===== config.mk =====
export PLATFORM = ihp-sg13g2
export DESIGN_NAME = tpic2mem
export DESIGN_NICKNAME = d
export VERILOG_FILES = /design/src/rtl/tpic2mem.sv
export SDC_FILE = /design/constraint.sdc
export NUM_CORES = 1
export LEC_CHECK = 0
export BUFFER_PORTS_ARGS = -buffer_cell sg13g2_buf_2
export CORE_MARGIN = 24
export CORE_UTILIZATION = 40
export DETAILED_ROUTE_END_ITERATION = 10
export GPL_TIMING_DRIVEN = 0
export PLACE_DENSITY = 0.65
export SLEW_MARGIN = 30
export SYNTH_ARGS = -nofsm -noshare
export SYNTH_HDL_FRONTEND = slang
export SYNTH_SLANG_ARGS = --single-unit

===== constraint.sdc =====
create_clock -name clk -period 1.5 [get_ports clk]
set_input_delay 0.15 -clock clk [delete_from_list [all_inputs] [get_ports clk]]
set_output_delay 0.15 -clock clk [all_outputs]
set_load 0.05 [all_outputs]

===== src/rtl/tpic2mem.sv =====
// ============================================================================
// Module      : tpic2mem
// Description : TPIC serial link receiver. Synchronizes the asynchronous
//               sclk/sin/rck/en_n link, shifts bits LSB first, and rebuilds
//               the parallel word on each rck rising edge. Frames with a
//               bad bit count, with en_n high, or with an sclk/rck collision
//               raise frame_err and advance a saturating error counter.
// Revision    : 1.0 - initial release
// ============================================================================
`default_nettype none

module tpic2mem #(
  parameter int WIDTH = 16,
  parameter int ERR_W = 16
) (
  input  logic             clk,
  input  logic             reset,
  input  logic             sclk_in,
  input  logic             sin,
  input  logic             rck_in,
  input  logic             en_n_in,
  output logic [WIDTH-1:0] data,
  output logic             data_valid,
  output logic             frame_err,
  output logic [ERR_W-1:0] err_cnt
);

  // bit_cnt must hold 0..WIDTH+1 so an over-long frame stays distinguishable
  localparam int CNT_W = $clog2(WIDTH + 2);
  localparam logic [CNT_W-1:0] c_CNT_FULL = CNT_W'(WIDTH);
  localparam logic [CNT_W-1:0] c_CNT_SAT  = CNT_W'(WIDTH + 1);

  localparam logic [1:0] c_ST_IDLE  = 2'd0;
  localparam logic [1:0] c_ST_SHIFT = 2'd1;
  localparam logic [1:0] c_ST_LATCH = 2'd2;

  logic [2:0]       r_sclk_sync;
  logic [2:0]       r_rck_sync;
  logic [1:0]       r_sin_sync;
  logic [1:0]       r_en_n_sync;
  logic [WIDTH-1:0] r_sreg;
  logic [CNT_W-1:0] r_bit_cnt;
  logic [1:0]       r_state;
  logic [WIDTH-1:0] r_data;
  logic             r_data_valid;
  logic             r_frame_err;
  logic [ERR_W-1:0] r_err_cnt;

  logic w_sclk_rise;
  logic w_rck_rise;
  logic w_sin;
  logic w_en_n;
  logic w_good;

  // Two-flop synchronizers; sclk/rck get a third stage for edge detection.
  // sin uses the same depth as sclk so the sampled bit lines up with the edge.
  always_ff @(posedge clk or posedge reset) begin
    if (reset) begin
      r_sclk_sync <= 3'b000;
      r_rck_sync  <= 3'b000;
      r_sin_sync  <= 2'b00;
      r_en_n_sync <= 2'b11;
    end else begin
      r_sclk_sync <= {r_sclk_sync[1:0], sclk_in};
      r_rck_sync  <= {r_rck_sync[1:0], rck_in};
      r_sin_sync  <= {r_sin_sync[0], sin};
      r_en_n_sync <= {r_en_n_sync[0], en_n_in};
    end
  end

  assign w_sclk_rise = r_sclk_sync[1] & ~r_sclk_sync[2];
  assign w_rck_rise  = r_rck_sync[1] & ~r_rck_sync[2];
  assign w_sin       = r_sin_sync[1];
  assign w_en_n      = r_en_n_sync[1];

  // A frame is good only inside an enabled frame with exactly WIDTH bits and
  // no shift edge colliding with the latch edge.
  assign w_good = (r_state == c_ST_SHIFT) & ~w_en_n & (r_bit_cnt == c_CNT_FULL) & ~w_sclk_rise;

  // Link state: IDLE while disabled, SHIFT while enabled, LATCH for the one
  // clock that emits the end-of-frame pulse.
  always_ff @(posedge clk or posedge reset) begin
    if (reset) begin
      r_state <= c_ST_IDLE;
    end else if (w_rck_rise) begin
      r_state <= c_ST_LATCH;
    end else if (w_en_n) begin
      r_state <= c_ST_IDLE;
    end else begin
      r_state <= c_ST_SHIFT;
    end
  end

  // Shift register and bit counter; a latch edge always restarts the count
  // and discards any shift edge arriving in the same clock.
  always_ff @(posedge clk or posedge reset) begin
    if (reset) begin
      r_sreg    <= '0;
      r_bit_cnt <= '0;
    end else if (w_rck_rise) begin
      r_bit_cnt <= '0;
    end else if (w_en_n) begin
      r_bit_cnt <= '0;
    end else if (w_sclk_rise) begin
      r_sreg <= {w_sin, r_sreg[WIDTH-1:1]};
      if (r_bit_cnt != c_CNT_SAT) begin
        r_bit_cnt <= r_bit_cnt + 1'b1;
      end
    end
  end

  // Frame-end outputs: publish a good word or flag and count the error.
  always_ff @(posedge clk or posedge reset) begin
    if (reset) begin
      r_data       <= '0;
      r_data_valid <= 1'b0;
      r_frame_err  <= 1'b0;
      r_err_cnt    <= '0;
    end else begin
      r_data_valid <= 1'b0;
      r_frame_err  <= 1'b0;
      if (w_rck_rise) begin
        if (w_good) begin
          r_data       <= r_sreg;
          r_data_valid <= 1'b1;
        end else begin
          r_frame_err <= 1'b1;
          if (!(&r_err_cnt)) begin
            r_err_cnt <= r_err_cnt + 1'b1;
          end
        end
      end
    end
  end

  assign data       = r_data;
  assign data_valid = r_data_valid;
  assign frame_err  = r_frame_err;
  assign err_cnt    = r_err_cnt;

endmodule

`default_nettype wire


==> impl_results.md, run 1 <==
- # port buffers: 39
- Tmin final: about 1.4 ns
- GR Overflow Total: 0
- H-tree depth: 4
- R2R Setup Slk: between 0.1 and 0.15 ns
- Syn Area/Cell: roughly 26 sq um
- Average wire per standard cell: about 26 um
- DR WL Metal4: around 27 um
- Simple-Gate Fraction of Synth Area: 10.9%
- Library cells used by synthesis: 26
- CTS buffer count: 17
- Setup Crit Path Kind: register to register
- Number of synthesis warnings: 1
- Total GRT Usage: under 10%
- Register bit total from synthesis: between 60 and 70
- Most common cell after layout, fill and taps aside: dfrbpq_1
- I/O Pins: 40
- # rows: 28
- Clock buffer depth: 2
- Largest net degree at the start of global routing: 17
- Leakage: approximately 400 nW
- Inserted Diodes: 0
- First-pass GRT wire length: around 11,000 um
- Fmax: between 700 and 800 MHz
- # DRC: 0
- CP Max Fanout: 8
- DRT iter0 DRCs: between 60 and 70
- Setup tns final: 0 ns
- N_taps: 0
- CTS clock-pin slew for the worst setup and hold paths: roughly 0.030 ns
- Metal2 Routed Length: 4040 um
- TritonRoute pass-1 iters: 4
- Min-delay worst type: register to register
- Net Count, Synth: between 150 and 200
- Area growth syn-to-layout: 20.4%
- Post-Place Setup Slack: 0.0542 ns
- CTS tree: done
- WP data arrival: 1.57 ns
- Initial antenna violation count: 0
- Finish-stage setup viols: 0
- Mapped Area: 0.00483 sq mm
- Final Max Tran Viols: 0
- Via density: 5.74
- Initial core utilization: 41.5%
- Failing checks: fanout limit
- RSZ-0062 raised after global routing: no
- # nets final: 270
- XOR/XNOR Fraction of Synth Area: 4.20%
- Worst vdd ir: approximately 0.0072 V
- Die Footprint: 0.0249 sq mm
- Cell Pwr Density: approximately 760 mW/mm^2
- Proportion of layout cells with a drive suffix above 1: between 20% and 30%
- Worst setup SP type: register
- Worst relative slew slack: between 90% and 100%
- Crit share post-route: about nine tenths
- Sequential element share of the synthesized area: around two thirds
- Die Y-Extent: around 160 um
- TritonCTS sink count: 67
- Compound-cell area share of the yosys netlist: 1.31%
- Final worst slack: 0.139 ns
- GPL Wtd Cong: roughly 0.47
- Metal3 wire len: between 3000 and 4000 um
- Status: finished, violations left
- Antenna viol nets, final: 0
- Detailed placer's ending HPWL: roughly 5100 um
- Routed via count: about 1,600
- Largest family of logic cells by synthesized area: multiplexers
- Hold Violations, Final: 0
- Nature of the critical path endpoint: register
- Max_cap viols: 0
- Core area: roughly 0.012 sq mm
- Post-Route WL: a little over 7000 um
- WP data required: approximately 1.7 ns
- Vias in the first global route: about 1,700
- Worst-margin pin slew: 0.236 ns
- Mux cell area share after synthesis: a little over an eighth
- Post-synthesis cell count: between 150 and 200
- Most frequent cells in the layout: dfrbpq_1, buf_2, mux2_1
- Clock latency at the later pin of the worst-skew pair: ~0.33 ns
- Setup Skew: 0.00337 ns
- Clock root cell: buf_4
- Max-fanout violation count: 1
- Die width: between 150 and 200 um
==> synthesized netlist by cell type (all sizes together) <==
master  count  area [sq um]
buf         5          88.9
xnor2      13           189
nor2b       1          9.07
and4        1          14.5
and2        3          27.2
dfrbpq     67          3280
nor2        8          58.1
inv         6          34.5
nand2b      7          63.5
nor4        1          21.8
a21o        1          12.7
and3        3          38.1
nand4       8          87.1
mux2       35           635
xor2        1          14.5
nor3        2          25.4
nand2      11          90.7
or2         1          9.07
a21oi       5          50.8
nand3       9          81.6
==> where the power goes <==
part,switching (W),internal [W],total [W]
registers,0.0000843,0.00263,0.00272
clock network,0.000502,0.000827,0.00133
logic,0.000213,0.000145,0.000358
total,0.000799,0.00361,0.00441
==> routing by layer <==
metal   track usage (%)  vias up  part of all wire (%)
Metal2             11.1      707                    57
Metal1                -      865                     -
Metal5                0        -                     0
Metal4                0        0                  0.38
Metal3             6.66        6                    43
==> critical path: stages (launching register included) <==
cell and delay (ns):
dfrbpq_1 0.21, or2_1 0.14, nor4_2 0.19, and3_1 0.19
buf_8 0.10, buf_8 0.07, buf_2 0.14, mux2_1 0.19
==> registers in the layout (all words and copies together), names as in the netlist <==
| register | cells |
|---|---|
| err_cnt | 16 |
| frame_err | 1 |
| data_valid | 1 |
| r_en_n_sync | 2 |
| r_sin_sync | 2 |
| r_bit_cnt | 5 |
| data | 16 |
| r_sclk_sync | 3 |
| r_state | 2 |
| r_sreg | 16 |
| r_rck_sync | 3 |
==> path summary, 6_finish.rpt <==
path                           startpoint        endpoint  cells after the start
max in group asynchronous           reset      err_cnt[8]                      5
min in group asynchronous           reset       r_sreg[9]                      4
setup / recovery             r_bit_cnt[1]         data[8]                      7
hold reg to reg            r_en_n_sync[0]  r_en_n_sync[1]                      0
setup reg to reg             r_bit_cnt[1]         data[8]                      7
hold / removal             r_en_n_sync[0]  r_en_n_sync[1]                      0
==> cells by family after synthesis <==
| logic type | count (synthesis) |
|---|---|
| flip-flops | 67 |
| AO/OA/AOI/OAI | 6 |
| AND/OR/NAND/NOR | 55 |
| buffers and inverters | 11 |
| multiplexers | 35 |
| XOR/XNOR | 14 |
==> what timing repair did <==
| item | in CTS | in global routing |
|---|---|---|
| setup endpoints to repair | 0 | 8 |
| setup buffers | 0 | 0 |
| hold endpoints to repair | 4 | 0 |
| resized for setup | 0 | 1 |
| hold buffers | 4 | 0 |
==> per-stage QoR <==
step / instances / hold WS, ns / area (sq um) / power (W) / utilization, %
floorplan: 188 / 0.182 / 4840 / 0.00299 / -
global placement: 227 / 0.184 / 5190 / 0.00309 / 44.6
detailed placement: 241 / 0.184 / 5290 / 0.00310 / 45.5
CTS: 275 / 0.190 / 5820 / 0.00445 / 50.0
global route: 275 / 0.192 / 5820 / 0.00458 / 50.0
finish: 275 / 0.191 / 5820 / 0.00441 / 50.0
==> area by class of cell <==
class | instances | area (sq um)
clock buffer | 17 | 392
buffer | 5 | 88.9
sequential | 67 | 3280
timing repair buffer | 57 | 523
multi-input combinational | 110 | 1430
inverter | 6 | 36.3
fill | 642 | 5810
clock inverter | 13 | 70.8
Note: power is estimated with default switching activity, not from simulation.
==> run 2, diff against run 1 <==
--- a/config.mk
+++ b/config.mk
@@ -7,10 +7,10 @@
 export LEC_CHECK = 0
 export BUFFER_PORTS_ARGS = -buffer_cell sg13g2_buf_2
 export CORE_MARGIN = 24
-export CORE_UTILIZATION = 40
+export CORE_UTILIZATION = 50
 export DETAILED_ROUTE_END_ITERATION = 10
 export GPL_TIMING_DRIVEN = 0
-export PLACE_DENSITY = 0.65
+export PLACE_DENSITY = 0.79
 export SLEW_MARGIN = 30
 export SYNTH_ARGS = -nofsm -noshare
 export SYNTH_HDL_FRONTEND = slang
==> run 2 against run 1 <==
Net effect:
- the run still ends with fanout limit unresolved
- combinational power barely moved
- hold slack improved by 0.0018 ns
- sequential share of layout area did not move
- final cell count did not move
- sequential power barely moved
- core utilization rose by 13 points
- worst setup slack improved by 0.023 ns
- wire length fell by 4.7%
- largest power group unchanged
==> impl_results.md, run 2 (synthesis gave the netlist of run 1 again) <==
- Average wire per standard cell: 24.7 um
- Most frequent cells in the layout: dfrbpq_1, buf_2, mux2_1
- Launching point of the worst reg2reg path: r_bit_cnt[0]
- Leakage: roughly 260 nW
- Clock root cell: buf_4
- Min-delay worst type: register to register
- DRT iter0 DRCs: 64
- RR Endpoint: data[8]
- Routed via count: approximately 1,600
- Crit path cell chain: nand2b_1 > nor4_2 > and3_1 > buf_8 > buf_8 > buf_2 > mux2_1
- # port buffers: 39
- First-pass GRT wire length: ~11,000 um
- Largest stage delay, worst path: ~0.22 ns
- I/O Pins: 40
- Slowest CP cell: nor4_2
- Via density: around 5.7
- Crit share post-route: between 80 and 90%
- GR Overflow Total: 0
- Die width: roughly 150 um
- Antenna viol nets, final: 0
- TritonCTS sink count: 67
- # DRC: 0
- CTS buffer count: 17
- Setup tns final: 0 ns
- Largest net degree at the start of global routing: 17
- TritonRoute pass-1 iters: 4
- H-tree depth: 4
- Detailed placer's ending HPWL: about 5000 um
- Total GRT Usage: 4.64%
- Top delay family on crit path: simple AND/OR/NAND/NOR gates
- Finish-stage setup viols: 0
- Setup bufs post-CTS: 0
- Hold Violations, Final: 0
- CTS tree: done
- CP Max Fanout: 8
- Max-fanout violation count: 1
- RSZ-0062 raised after global routing: no
- Proportion of layout cells with a drive suffix above 1: around 26%
- Clock buffer depth: 2
- N_taps: 0
- Worst setup SP type: register
- Worst path most repeated cell: buf_8
- WP buf/inv: 3
- Worst-margin pin slew: roughly 0.24 ns
- R2R cell count: 7
- Max_cap viols: 0
- WP data arrival: between 1.5 and 2 ns
- Worst relative slew slack: around 90%
- Post-Place Setup Slack: ~0.075 ns
- Fmax: roughly 750 MHz
- Nature of the critical path endpoint: register
- Final Max Tran Viols: 0
- Post-Route WL: 6790 um
- Initial core utilization: between 50% and 60%
- Tmin final: approximately 1.3 ns
- Crit path capture: data[8]
- Setup Skew: roughly 0.0055 ns
- # rows: 25
- Status: finished, violations left
- Failing checks: fanout limit
- Die Y-Extent: 146 um
- CTS clock-pin slew for the worst setup and hold paths: 0.03 ns
- R2R Setup Slk: 0.16 ns
- Critical Path Start: r_bit_cnt[0]
- Initial antenna violation count: 0
- WP data required: approximately 1.7 ns
- Setup Crit Path Kind: register to register
- Vias in the first global route: roughly 1,700
- GPL Wtd Cong: roughly 0.48
- Pwr Total: approximately 0.0044 W
- Inserted Diodes: 0
- Die Footprint: about 0.021 sq mm
- Crit. path cell count: 7
- Clock latency at the later pin of the worst-skew pair: between 0.3 and 0.4 ns
- Core area: 0.00925 sq mm
- # nets final: 270
- Worst vdd ir: between 0.007 and 0.008 V
- Final worst slack: around 0.16 ns
- Area growth syn-to-layout: 20.4%
- Most common cell after layout, fill and taps aside: dfrbpq_1
- Cell Pwr Density: 756 mW/mm^2
## run 2: cell counts in the layout (fill, tap and decap cells not counted)
No cell type changed its count.
## run 2: worst register-to-register path, delay by kind of cell (launching register included)
| family | cells | stage delay (ns) |
|---|---|---|
| muxes | 1 | 0.18 |
| and+or+nand+nor | 3 | 0.52 |
| buffers and inverters | 3 | 0.30 |
| DFF | 1 | 0.21 |
## run 2: stage by stage
step           hold WS [ns]  utilization, %  area [sq um]  std cells
2_1_floorplan         0.182               -          4840        188
3_3_place_gp          0.184            56.1          5190        227
3_5_place_dp          0.184            57.2          5290        241
4_1_cts               0.193            62.9          5820        275
5_1_grt               0.196            62.9          5820        275
6_report              0.193            62.9          5820        275
## run 2: layer usage
metal / wire length (um) / track usage [%]
Metal2: 3980 / 12.2
Metal3: 2770 / 6.96
Metal4: 30 / 0
Metal5: 0 / 0
## run 2: layout make-up
class / instances / area (sq um)
Buffer: 5 / 88.9
Clock buffer: 17 / 392
Clock inverter: 13 / 70.8
Fill cell: 437 / 3430
Inverter: 6 / 36.3
Multi-Input combinational cell: 110 / 1430
Sequential cell: 67 / 3280
Timing Repair Buffer: 57 / 523
## run 2: power breakdown
part / switching [W] / internal (W)
logic: 0.000214 / 0.000145
registers: 0.0000893 / 0.00263
clock network: 0.000493 / 0.000827
total: 0.000796 / 0.00361
## run 2: repair_timing
item	CTS	global route
endpoints found under the setup margin	0	3
hold buffers	4	0
endpoints found under the hold margin	4	0
gates resized for setup	0	1
## run 2: worst min-delay path by stage
stage          depth (start not counted)            end          start  slack, ns
2_1_floorplan                          0  r_rck_sync[0]         rck_in       0.18
3_3_place_gp                           0  r_rck_sync[1]  r_rck_sync[0]       0.18
3_5_place_dp                           0  r_sin_sync[1]  r_sin_sync[0]       0.18
4_1_cts                                0  r_rck_sync[1]  r_rck_sync[0]       0.19
5_1_grt                                0  r_sin_sync[1]  r_sin_sync[0]       0.20
6_report                               0  r_sin_sync[1]  r_sin_sync[0]       0.19
